## config.mk

```make
export PLATFORM = ihp-sg13g2
export DESIGN_NAME = data_memory_arbiter
export DESIGN_NICKNAME = d
export VERILOG_FILES = /design/src/rtl/data_memory_arbiter.sv
export SDC_FILE = /design/constraint.sdc
export NUM_CORES = 1
export LEC_CHECK = 0
export BUFFER_PORTS_ARGS = -buffer_cell sg13g2_buf_2
export CAP_MARGIN = 0
export CORE_MARGIN = 24
export CORE_UTILIZATION = 45
export DETAILED_ROUTE_END_ITERATION = 8
export PLACE_DENSITY = 0.88
export SLEW_MARGIN = 25
export SYNTH_ARGS = -nofsm -noshare
export SYNTH_HDL_FRONTEND = slang
export SYNTH_SLANG_ARGS = --single-unit
```

## constraint.sdc

```tcl
create_clock -name clk -period 5.4 [get_ports clk]
set_input_delay 0.54 -clock clk [delete_from_list [all_inputs] [get_ports clk]]
set_output_delay 0.54 -clock clk [all_outputs]
set_load 0.05 [all_outputs]
```

## src/rtl/data_memory_arbiter.sv

```systemverilog
// rtl/data_memory_arbiter.sv - round-robin arbiter and zero-fill sequencer for a shared DataMemory
//
// Purpose:
//   Shares one single-port DataMemory between NUM_REQ CGRA load/store PEs.
//   Each cycle at most one requester is granted, round-robin from rr_ptr.
//   Loads return data one cycle after the grant on a one-hot rsp_valid strobe.
//   A clear command sweeps addresses 0..MEMORY_SIZE-1 writing zero while
//   all requesters are held off.
//
// Optional build macro:
//   DATA_MEMORY_ARBITER_STATS_EN adds saturating stat_grants / stat_stalls counters.
//
// Ports:
//   clk, reset                  clock, asynchronous active-high reset
//   req_valid/req_ready         per-requester handshake (transfer on valid&ready)
//   req_write                   per-requester 1=store, 0=load
//   req_address, req_data       packed per-requester address / store data
//   rsp_valid, rsp_data         one-hot load response strobe and shared load data
//   clear_start                 pulse to start the zero-fill
//   clear_busy, clear_done      zero-fill in progress / one-cycle completion pulse
//   mem_address, mem_write,
//   mem_input_data              memory command
//   mem_output_data             registered memory read data (1-cycle latency)
//   stat_grants, stat_stalls    statistics (only with DATA_MEMORY_ARBITER_STATS_EN)

module data_memory_arbiter #(
  parameter int NUM_REQ       = 4,
  parameter int ADDRESS_WIDTH = 16,
  parameter int DATA_WIDTH    = 32,
  parameter int MEMORY_SIZE   = 1024
) (
  input  logic                             clk,
  input  logic                             reset,
  input  logic [NUM_REQ-1:0]               req_valid,
  output logic [NUM_REQ-1:0]               req_ready,
  input  logic [NUM_REQ-1:0]               req_write,
  input  logic [NUM_REQ*ADDRESS_WIDTH-1:0] req_address,
  input  logic [NUM_REQ*DATA_WIDTH-1:0]    req_data,
  output logic [NUM_REQ-1:0]               rsp_valid,
  output logic [DATA_WIDTH-1:0]            rsp_data,
  input  logic                             clear_start,
  output logic                             clear_busy,
  output logic                             clear_done,
  output logic [ADDRESS_WIDTH-1:0]         mem_address,
  output logic                             mem_write,
  output logic [DATA_WIDTH-1:0]            mem_input_data,
  input  logic [DATA_WIDTH-1:0]            mem_output_data
`ifdef DATA_MEMORY_ARBITER_STATS_EN
  ,
  output logic [31:0]                      stat_grants,
  output logic [31:0]                      stat_stalls
`endif
);

  localparam int PTR_W = (NUM_REQ > 1) ? $clog2(NUM_REQ) : 1;
  localparam logic [ADDRESS_WIDTH-1:0] CLEAR_LAST = ADDRESS_WIDTH'(MEMORY_SIZE - 1);

  typedef enum logic {
    IDLE,
    CLEAR
  } state_t;

  state_t                   state, state_d;
  logic [PTR_W-1:0]         rr_ptr, rr_ptr_d;
  logic [ADDRESS_WIDTH-1:0] clear_cnt, clear_cnt_d;
  logic [NUM_REQ-1:0]       rsp_valid_d;
  logic [NUM_REQ-1:0]       req_valid_eff;
  logic                     grant_found;
  logic [PTR_W-1:0]         grant_idx;
  logic [PTR_W-1:0]         grant_next;
  logic [PTR_W:0]           cand;
  logic                     grant_taken;

  // Requests are invisible while reset is held so nothing is granted or written.
  assign req_valid_eff = req_valid & {NUM_REQ{~reset}};

  // Load data is taken straight from the memory's output register.
  assign rsp_data = mem_output_data;

  // Round-robin search: first valid requester at or above rr_ptr, wrapping.
  always_comb begin
    grant_found = 1'b0;
    grant_idx   = '0;
    cand        = '0;
    for (int k = 0; k < NUM_REQ; k++) begin
      cand = {1'b0, rr_ptr} + (PTR_W+1)'(k);
      if (cand >= (PTR_W+1)'(NUM_REQ)) begin
        cand = cand - (PTR_W+1)'(NUM_REQ);
      end
      if (!grant_found && req_valid_eff[cand[PTR_W-1:0]]) begin
        grant_found = 1'b1;
        grant_idx   = cand[PTR_W-1:0];
      end
    end
  end

  assign grant_next = (grant_idx == PTR_W'(NUM_REQ - 1)) ? '0 : grant_idx + PTR_W'(1);

  always_comb begin
    state_d        = state;
    rr_ptr_d       = rr_ptr;
    clear_cnt_d    = clear_cnt;
    rsp_valid_d    = '0;
    req_ready      = '0;
    clear_busy     = 1'b0;
    clear_done     = 1'b0;
    mem_address    = '0;
    mem_write      = 1'b0;
    mem_input_data = '0;
    grant_taken    = 1'b0;
    case (state)
      IDLE: begin
        if (clear_start && !reset) begin
          // Clear wins over any pending request this cycle.
          state_d     = CLEAR;
          clear_cnt_d = '0;
        end else if (grant_found) begin
          grant_taken            = 1'b1;
          req_ready[grant_idx]   = 1'b1;
          mem_address            = req_address[grant_idx*ADDRESS_WIDTH +: ADDRESS_WIDTH];
          mem_write              = req_write[grant_idx];
          mem_input_data         = req_data[grant_idx*DATA_WIDTH +: DATA_WIDTH];
          rsp_valid_d[grant_idx] = ~req_write[grant_idx];
          rr_ptr_d               = grant_next;
        end
      end
      CLEAR: begin
        clear_busy  = 1'b1;
        mem_write   = 1'b1;
        mem_address = clear_cnt;
        if (clear_cnt == CLEAR_LAST) begin
          clear_done  = 1'b1;
          state_d     = IDLE;
          clear_cnt_d = '0;
        end else begin
          clear_cnt_d = clear_cnt + ADDRESS_WIDTH'(1);
        end
      end
      default: state_d = IDLE;
    endcase
  end

  always_ff @(posedge clk or posedge reset) begin
    if (reset) begin
      state     <= IDLE;
      rr_ptr    <= '0;
      clear_cnt <= '0;
      rsp_valid <= '0;
    end else begin
      state     <= state_d;
      rr_ptr    <= rr_ptr_d;
      clear_cnt <= clear_cnt_d;
      rsp_valid <= rsp_valid_d;
    end
  end

`ifdef DATA_MEMORY_ARBITER_STATS_EN
  logic stall;

  // A stall is any cycle where a valid requester goes unserved; during CLEAR
  // every valid requester is unserved.
  assign stall = (state == CLEAR) ? |req_valid : |(req_valid & ~req_ready);

  always_ff @(posedge clk or posedge reset) begin
    if (reset) begin
      stat_grants <= '0;
      stat_stalls <= '0;
    end else if (state == IDLE && clear_start) begin
      stat_grants <= '0;
      stat_stalls <= '0;
    end else begin
      if (grant_taken && stat_grants != '1) begin
        stat_grants <= stat_grants + 32'd1;
      end
      if (stall && stat_stalls != '1) begin
        stat_stalls <= stat_stalls + 32'd1;
      end
    end
  end
`endif

endmodule

```

==> metrics.yaml, run 1 <==
power_and_ir_drop:
  power_density_nw_per_um2: 91.8
  switching_share_pct: 33.7
  p_seq_share_pct: 40.5
  power_frac_clock_pct: 9.4
  p_int_mw: 0.497
  ir_drop_v: 0.00274
  leakagePower_nw: 372
  comb_power_share_pct: 50.1
  switchingPower_mw: 0.253
setup_path:
  worst_path_largest_cell_delay_ns: 0.36
  crit_type: "in2out"
  crit_path_end_kind: "primary output"
  cp_data_arrival_time_ns: 2.74
  path_max_fanout: 8
  path_cells: "buf_2, inv_1, nand4_1, a221oi_1, nand2b_2, buf_1, buf_1, mux4_1, a21o_1, buf_2"
  cp.required_ns: 4.86
  start_kind: "primary input"
  cp_slowest_cell: "buf_1"
cells_and_area:
  fin_nets: 925
  final_cell_mix: "buf_2 (261), o21ai_1 (56), buf_1 (54), a21o_1 (50), a21oi_1 (43)"
  layout_commonest_cell: "buf_2"
  drive_gt1_share_pct: 38.8
  diodes: 0
  stdcell_area_um2: 8170
  syn_to_final_growth_pct: 34.5
  post-route-util_pct: 62.1
yosys:
  ys_seq_elements: 23
  yosys_warnings: 1
  synth.cell_area_um2: 6080
  synth_cell_type_count: 32
  syn-num-nets: 687
  netlist_instances: 452
  syn_avg_cell_area_um2: 13.4
  ys.flop_type: "dfrbpq_1"
  ys_seq_area_share_pct: 18.5
clocking:
  h-tree-depth: 2
  clk_latency_ns: 0.19
  cts_buffers: 5
  cts_sinks: 23
  cts_resized: 0
  cts_tree: "done"
  cts.path.max_buffers: 2
  postCtsSetupRepairBufs: 0
  clkTransAtPathRegs_ns: 0.05
  cts_root_buffer: "buf_4"
  cts_hold_buf: 0
global_route:
  grt_usage_pct: 11.4
  grt_antenna_before_repair: 0
  gr-total-overflow: 0
  grt_pass1_vias: 4294
  grt_max_degree: 9
  grt_pass1_wl_um: 33500
timing:
  setup_viol: 0
  fin_crit_ns: 3.28
  report.final.slew_viol_count: 0
  timing.final.crit_share_pct: 60.7
  worst_pin_slew_ns: 0.471
  drv_fanout: 0
  worst_clock_skew_ns: 0.00744
  hold_viol_final: 0
  max_slew_margin_pct: 81.2
  tns_ns: 0
  fmax_ghz: 0.305
  rsz0062_at_grt: "no"
route:
  dr.pass1.iters: 5
  drt_iter0_drc: 382
  wl_um: 23900
  drc: 0
  via_count: 4412
  ant_nets: 0
  viasPerCell: 6.40
  routedWlPerCell_um: 34.7
placement:
  port_buffers: 261
  dpl_cell_area_um2: 8100
  globalplace.congestion: 0.613
  dp_hpwl_um: 21200
run:
  maxCapViolCount: 0
floorplan:
  floorplan.die.width_um: 164
  io_pins: 326
  dieArea_um2: 27000
  chipHeight_um: 164
  core_area_um2: 13200
  tapCellCount: 0
  num_rows: 30
  initial_core_util_pct: 46.1
min_path:
  hold_class: "reg2reg"
status:
  status: "finished, final reports clean"
==> cell type report <==
| class | count | area (µm²) |
|---|---|---|
| repair buffers | 315 | 2760 |
| fillers | 698 | 5000 |
| clock buffers | 5 | 72.6 |
| clock inverters | 1 | 5.44 |
| multi-input cells | 332 | 4140 |
| inverters | 13 | 70.8 |
| flip-flops and latches | 23 | 1130 |
==> cell families (layout without fill, tap and decap cells) <==
family,after synthesis,in the layout,synth area share [%]
AOI/OAI and AO/OA,161,161,27.5
xor gates and xnor gates,7,7,1.67
buffers and inverters,97,334,13.4
DFF,23,23,18.5
muxes,48,48,19.3
and+or+nand+nor,116,116,19.6
==> sequential cells by signal, indices dropped and copies added, names as in the netlist <==
signal     cells
clear_cnt     16
rsp_valid      4
rr_ptr         2
state          1
==> critical path: cells and delay by family <==
family	cells	cell delay [ns]
mux	1	0.31
buf+inv	5	1.06
compound gates	2	0.45
simple gates	2	0.37
==> power by group through the flow <==
stage,clock network [mW],logic [mW],registers (mW)
final,0.0708,0.376,0.304
after global routing,0.0801,0.402,0.309
after CTS,0.0715,0.372,0.303
after detailed placement,0,0.371,0.306
after global placement,0,0.358,0.304
after floorplan,0,0.316,0.289
==> path summary, 6_finish.rpt <==
| kind | endpoint | depth (start not counted) | slack (ns) | from |
|---|---|---|---|---|
| setup reg to reg | rsp_valid[0] | 8 | 3.46 | rr_ptr[0] |
| max in group asynchronous | clear_cnt[2] | 4 | 4.10 | reset |
| hold / removal | clear_cnt[9] | 2 | 0.32 | clear_cnt[9] |
| hold reg to reg | clear_cnt[9] | 2 | 0.32 | clear_cnt[9] |
| setup / recovery | mem_address[2] | 10 | 2.12 | reset |
| min in group asynchronous | rsp_valid[0] | 2 | 0.73 | reset |
==> cells in the mapped netlist (5+ instances only) <==
| cell type | count | area [µm²] |
|---|---|---|
| mux4_1 | 15 | 572 |
| and2_1 | 20 | 181 |
| buf_1 | 68 | 494 |
| dfrbpq_1 | 23 | 1130 |
| nor3_1 | 6 | 54.4 |
| mux2_1 | 33 | 599 |
| a21oi_1 | 43 | 390 |
| a21o_1 | 50 | 635 |
| nor2b_1 | 6 | 54.4 |
| nand3_1 | 7 | 63.5 |
| nand2_1 | 9 | 65.3 |
| nor2_1 | 11 | 79.8 |
| a22oi_1 | 9 | 97.6 |
| inv_1 | 13 | 70.8 |
| o21ai_1 | 56 | 508 |
| buf_2 | 10 | 90.7 |
| nand2b_1 | 6 | 54.4 |
| xnor2_1 | 5 | 72.6 |
| nand3b_1 | 35 | 445 |
==> through the flow <==
step / hold WS (ns) / cells / power, mW / worst slack (ns)
final: 0.319 / 689 / 0.750 / 2.12
after global routing: 0.343 / 689 / 0.791 / 1.97
after CTS: 0.317 / 689 / 0.747 / 2.13
after detailed placement: 0.303 / 683 / 0.677 / 2.14
after global placement: 0.297 / 683 / 0.662 / 2.31
after floorplan: 0.279 / 452 / 0.605 / 2.76
==> metal layers <==
layer	vias to the layer above	wire, µm	global-route usage, %
Metal4	2	1530	0.306
Metal5	-	0	0
Metal1	2101	-	-
Metal3	257	9420	15.9
Metal2	2052	13000	31.4
Power figures use the tool's default switching activity.
==> run 2, diff against run 1 <==
CORE_UTILIZATION = 42   (was 45)
PLACE_DENSITY = 0.83   (was 0.88)
clock period = 3.4 ns   (was 5.4 ns; I/O delays follow)
==> metrics.yaml, run 2 (synthesis results as in run 1) <==
floorplan:
  io_pins: 326  # unchanged
  num_rows: 31  # was 30
  chipHeight_um: 168  # was 164 µm
  tapCellCount: 0  # unchanged
  initial_core_util_pct: 43.2  # was 46.1%
  floorplan.die.width_um: 168  # was 164 µm
  dieArea_um2: 28300  # was 27000 µm²
  core_area_um2: 14100  # was 13200 µm²
global_route:
  grt_pass1_wl_um: 33300  # was 33500 µm
  grt_pass1_vias: 4329  # was 4294
  gr-total-overflow: 0  # unchanged
  grt_antenna_before_repair: 0  # unchanged
  grt_usage_pct: 10.5  # was 11.4%
  grt_max_degree: 9  # unchanged
timing:
  max_slew_margin_pct: 82.0  # was 81.2%
  fmax_ghz: 0.381
  rsz0062_at_grt: "no"  # unchanged
  report.final.slew_viol_count: 0  # unchanged
  tns_ns: 0  # unchanged
  timing.final.crit_share_pct: 77.2
  setup_viol: 0  # unchanged
  worst_pin_slew_ns: 0.450  # was 0.471 ns
  worst_clock_skew_ns: 0.00208  # was 0.00744 ns
  drv_fanout: 0  # unchanged
  fin_crit_ns: 2.63
  hold_viol_final: 0  # unchanged
power_and_ir_drop:
  power_density_nw_per_um2: 146  # was 91.8 nW/µm²
  leakagePower_nw: 423  # was 372 nW
  ir_drop_v: 0.00273  # was 0.00274 V
cells_and_area:
  drive_gt1_share_pct: 38.9  # was 38.8%
  diodes: 0  # unchanged
  fin_nets: 925  # unchanged
  fillers: 805  # was 698
  syn_to_final_growth_pct: 34.5  # about the same
  layout_commonest_cell: "buf_2"  # unchanged
  fin_cells: 689  # unchanged
  top_regs: "clear_cnt x16, rsp_valid x4, rr_ptr x2"  # unchanged
  regMostFlops: "clear_cnt"  # unchanged
  largest_register_ffs: 16  # unchanged
  final_cell_mix: "buf_2 (262), o21ai_1 (56), buf_1 (53), a21o_1 (50), a21oi_1 (43)"  # was buf_2 (261), o21ai_1 (56), buf_1 (54), a21o_1 (50), a21oi_1 (43)
route:
  via_count: 4356  # was 4412
  routedWlPerCell_um: 33.9  # was 34.7 µm
  dr.pass1.iters: 4  # was 5
  viasPerCell: 6.32  # was 6.40
  drt_iter0_drc: 317  # was 382
  ant_nets: 0  # unchanged
  wl_um: 23400  # was 23900 µm
  drc: 0  # unchanged
min_path:
  hold_class: "in2reg"  # was reg2reg
placement:
  placed_cells: 683  # unchanged
  dp_hpwl_um: 20700  # was 21200 µm
  port_buffers: 261  # unchanged
  globalplace.congestion: 0.649  # was 0.613
clocking:
  cts_sinks: 23  # unchanged
  clkTransAtPathRegs_ns: 0.04  # was 0.05 ns
  cts.path.max_buffers: 2  # unchanged
  cts_buffers: 5  # unchanged
  cts_resized: 0  # unchanged
  cts_tree: "done"  # unchanged
  postCtsSetupRepairBufs: 0  # unchanged
  cts_hold_buf: 0  # unchanged
  cts_root_buffer: "buf_4"  # unchanged
  clk_latency_ns: 0.19  # about the same
  h-tree-depth: 2  # unchanged
setup_path:
  path_max_fanout: 8  # unchanged
  start_kind: "flip-flop"  # was primary input
  cp_data_arrival_time_ns: 2.29  # was 2.74 ns
  crit_path_end_kind: "primary output"  # unchanged
  cp.required_ns: 3.06  # was 4.86 ns
  worst-r2r-setup-slack_ns: 1.78  # was 3.46 ns
  crit_type: "reg2out"  # was in2out
run:
  maxCapViolCount: 0  # unchanged
status:
  status: "finished, final reports clean"  # unchanged
run 2: changes by cell type in the layout (fill, tap and decap cells not counted):
cell and delta:
buf_1 -1, buf_2 +1
run 2: area by class of cell:
cell class              count  area [µm²]  area share (%)
multi-input cells         332        4140            50.6
clock inverters             1        5.44          0.0666
clock buffers               5        72.6           0.888
repair buffers            315        2760            33.8
flip-flops and latches     23        1130            13.8
inverters                  13        70.8           0.866
run 2: stage by stage:
step                util, %  total power [mW]  instance area [µm²]  setup slack [ns]  hold WS, ns
CTS                    58.1              1.19                 8180             0.797        0.260
detailed placement     57.6              1.08                 8100             0.814        0.307
global placement       57.6              1.05                 8100             0.943        0.297
finish                 58.1              1.19                 8180             0.774        0.266
floorplan                 -             0.960                 6080              1.16        0.279
global route           58.1              1.25                 8180             0.603        0.256
run 2: final timing paths:
kind | startpoint | end | depth (start not counted)
max in group asynchronous | reset | state | 4
min | req_write[0] | rsp_valid[0] | 2
max reg2reg | rr_ptr[1] | rsp_valid[0] | 8
min reg2reg | clear_cnt[5] | clear_cnt[5] | 1
min in group asynchronous | reset | clear_cnt[14] | 3
max | rr_ptr[0] | mem_input_data[5] | 10
run 2: per-layer routing:
| layer | up-vias | GRT usage [%] | wire length [µm] |
|---|---|---|---|
| Metal1 | 2103 | - | - |
| Metal2 | 2067 | 28.8 | 13300 |
| Metal3 | 182 | 14.6 | 9040 |
| Metal4 | 4 | 0.490 | 989 |
| Metal5 | - | 0 | 77 |
run 2: worst max-delay path: stages (launching register included):
cell and delay (ns):
dfrbpq_1 0.24, or2_1 0.11, or4_1 0.08, a221oi_1 0.12, buf_1 0.16, nor2_1 0.35
buf_1 0.28, buf_1 0.25, mux2_1 0.22, a21o_1 0.13, buf_2 0.14
run 2: report_power, final:
| part | total, mW | internal, mW | switching, mW |
|---|---|---|---|
| logic | 0.599 | 0.299 | 0.300 |
| registers | 0.481 | 0.436 | 0.0456 |
| clock network | 0.112 | 0.0551 | 0.0568 |
==> run 3, diff against run 2 <==
clock period = 2.5 ns   (was 3.4 ns; I/O delays follow)
==> metrics.yaml, run 3 (synthesis results as in run 1) <==
route:
  dr.pass1.iters: 4  # unchanged
  ant_nets: 0  # unchanged
  drc: 0  # unchanged
  viasPerCell: 6.39  # was 6.32
  wl_um: 23500  # was 23400 µm
  via_count: 4435  # was 4356
  drt_iter0_drc: 482  # was 317
  routedWlPerCell_um: 33.8  # was 33.9 µm
global_route:
  grt_pass1_vias: 4427  # was 4329
  grt_max_degree: 9  # unchanged
  grt_pass1_wl_um: 34000  # was 33300 µm
  gr-total-overflow: 0  # unchanged
  grt_antenna_before_repair: 0  # unchanged
  grt_usage_pct: 10.7  # was 10.5%
cells_and_area:
  stdcell_area_um2: 8220  # was 8180 µm²
  multi_input_area_um2: 4140  # unchanged
  syn_to_final_growth_pct: 35.3  # was 34.5%
  post-route-util_pct: 58.5  # was 58.1%
  fillers: 809  # was 805
  largest_register_ffs: 16  # unchanged
  fin_nets: 930  # was 925
  top_regs: "clear_cnt x16, rsp_valid x4, rr_ptr x2"  # unchanged
  seqCellArea_um2: 1130  # unchanged
  diodes: 0  # unchanged
  layout_commonest_cell: "buf_2"  # unchanged
  regMostFlops: "clear_cnt"  # unchanged
  drive_gt1_share_pct: 39.0  # was 38.9%
  final_cell_mix: "buf_2 (264), o21ai_1 (56), buf_1 (55), a21o_1 (50), a21oi_1 (43)"  # was buf_2 (262), o21ai_1 (56), buf_1 (53), a21o_1 (50), a21oi_1 (43)
status:
  status: "finished, final reports clean"  # unchanged
setup_path:
  worst-r2r-setup-slack_ns: 0.88  # was 1.78 ns
  reg2reg_to: "rsp_valid[1]"  # was rsp_valid[0]
  crit_top_cell: "a21o_1"  # was buf_1
  path_max_fanout: 8  # unchanged
  path_cells: "or2_1, a221oi_1, a21o_1, nor2_1, buf_4, buf_1, mux2_1, a21o_1, buf_2"  # was or2_1, or4_1, a221oi_1, buf_1, nor2_1, buf_1, buf_1, mux2_1, a21o_1, buf_2
  crit_type: "reg2out"  # unchanged
  start_kind: "flip-flop"  # unchanged
  worst_path_largest_cell_delay_ns: 0.26  # was 0.35 ns
  cp_data_arrival_time_ns: 2.04  # was 2.29 ns
  crit_path_end_kind: "primary output"  # unchanged
  cp_slowest_cell: "dfrbpq_1"  # was nor2_1
  reg2reg_from: "rr_ptr[0]"  # was rr_ptr[1]
  cp.required_ns: 2.25  # was 3.06 ns
  r2r_cells: 7  # was 8
floorplan:
  floorplan.die.width_um: 168  # unchanged
  core_area_um2: 14100  # unchanged
  chipHeight_um: 168  # unchanged
  num_rows: 31  # unchanged
  dieArea_um2: 28300  # unchanged
  io_pins: 326  # unchanged
  initial_core_util_pct: 43.2  # unchanged
  tapCellCount: 0  # unchanged
power_and_ir_drop:
  power_density_nw_per_um2: 197  # was 146 nW/µm²
  ir_drop_v: 0.00326  # was 0.00273 V
  report.power.total_mw: 1.62  # was 1.19 mW
  leakagePower_nw: 416  # was 423 nW
timing:
  worst_clock_skew_ns: 0.00875  # was 0.00208 ns
  fin_crit_ns: 2.29
  fmax_ghz: 0.437
  drv_fanout: 0  # unchanged
  max_slew_margin_pct: 88.0  # was 82.0%
  hold_slack_ns: 0.169  # was 0.266 ns
  worst_pin_slew_ns: 0.301  # was 0.450 ns
  setup_viol: 0  # unchanged
  rsz0062_at_grt: "no"  # unchanged
  tns_ns: 0  # unchanged
  hold_viol_final: 0  # unchanged
  timing.final.crit_share_pct: 91.6
  report.final.slew_viol_count: 0  # unchanged
run:
  maxCapViolCount: 0  # unchanged
clocking:
  cts_tree: "done"  # unchanged
  cts_buffers: 5  # unchanged
  cts_hold_buf: 0  # unchanged
  cts_root_buffer: "buf_4"  # unchanged
  clkTransAtPathRegs_ns: 0.05  # was 0.04 ns
  cts.path.max_buffers: 2  # unchanged
  clk_latency_ns: 0.19  # about the same
  cts_resized: 0  # unchanged
  cts_sinks: 23  # unchanged
  postCtsSetupRepairBufs: 0  # unchanged
  h-tree-depth: 2  # unchanged
min_path:
  hold_path_depth: 2  # unchanged
  hold_class: "in2reg"  # unchanged
  min_from: "req_write[0]"  # unchanged
  hold-path-endpoint: "rsp_valid[0]"  # unchanged
placement:
  globalplace.congestion: 0.628  # was 0.649
  dp_hpwl_um: 20800  # was 20700 µm
  port_buffers: 261  # unchanged
  dpl_cell_area_um2: 8140  # was 8100 µm²
run 3: cell count changes in the layout (fill, tap and decap cells not counted):
cell,before,now
buf_4,5,6
buf_2,262,264
buf_1,53,55
run 3: power by group:
group,switching [mW],internal (mW)
clock network,0.0781,0.0749
logic,0.404,0.409
registers,0.0626,0.593
run 3: through the flow:
step	setup slack [ns]	std cells
2_1_floorplan	0.441	452
3_3_place_gp	0.391	688
3_5_place_dp	0.312	688
4_1_cts	0.231	694
5_1_grt	0.0645	694
6_report	0.210	694
run 3: metal layers:
| metal | wire length (µm) | GRT usage [%] |
|---|---|---|
| Metal2 | 12800 | 29.2 |
| Metal3 | 9010 | 14.7 |
| Metal4 | 1640 | 0.822 |
| Metal5 | 0 | 0 |
run 3: worst max-delay path by stage:
stage	startpoint	to	cells past startpoint
final	rr_ptr[0]	mem_input_data[7]	9
after CTS	rr_ptr[0]	mem_address[1]	8
after global routing	rr_ptr[0]	mem_input_data[0]	10
after detailed placement	req_valid[0]	mem_input_data[7]	10
after floorplan	reset	mem_address[10]	9
after global placement	req_valid[0]	mem_address[10]	10
run 3: final cells by class:
| class | count | area share, % |
|---|---|---|
| multi-input combinational | 332 | 50.3 |
| timing repair buffer | 320 | 34.2 |
| sequential | 23 | 13.7 |
| clock buffer | 5 | 0.883 |
| inverter | 13 | 0.861 |
| clock inverter | 1 | 0.0662 |
run 3: worst max-delay path, delay by kind of cell, from the launching register on:
family | cells | cell delay [ns]
compound gates | 3 | 0.44
buf+inv | 3 | 0.56
flops | 1 | 0.26
mux | 1 | 0.22
simple gates | 2 | 0.38
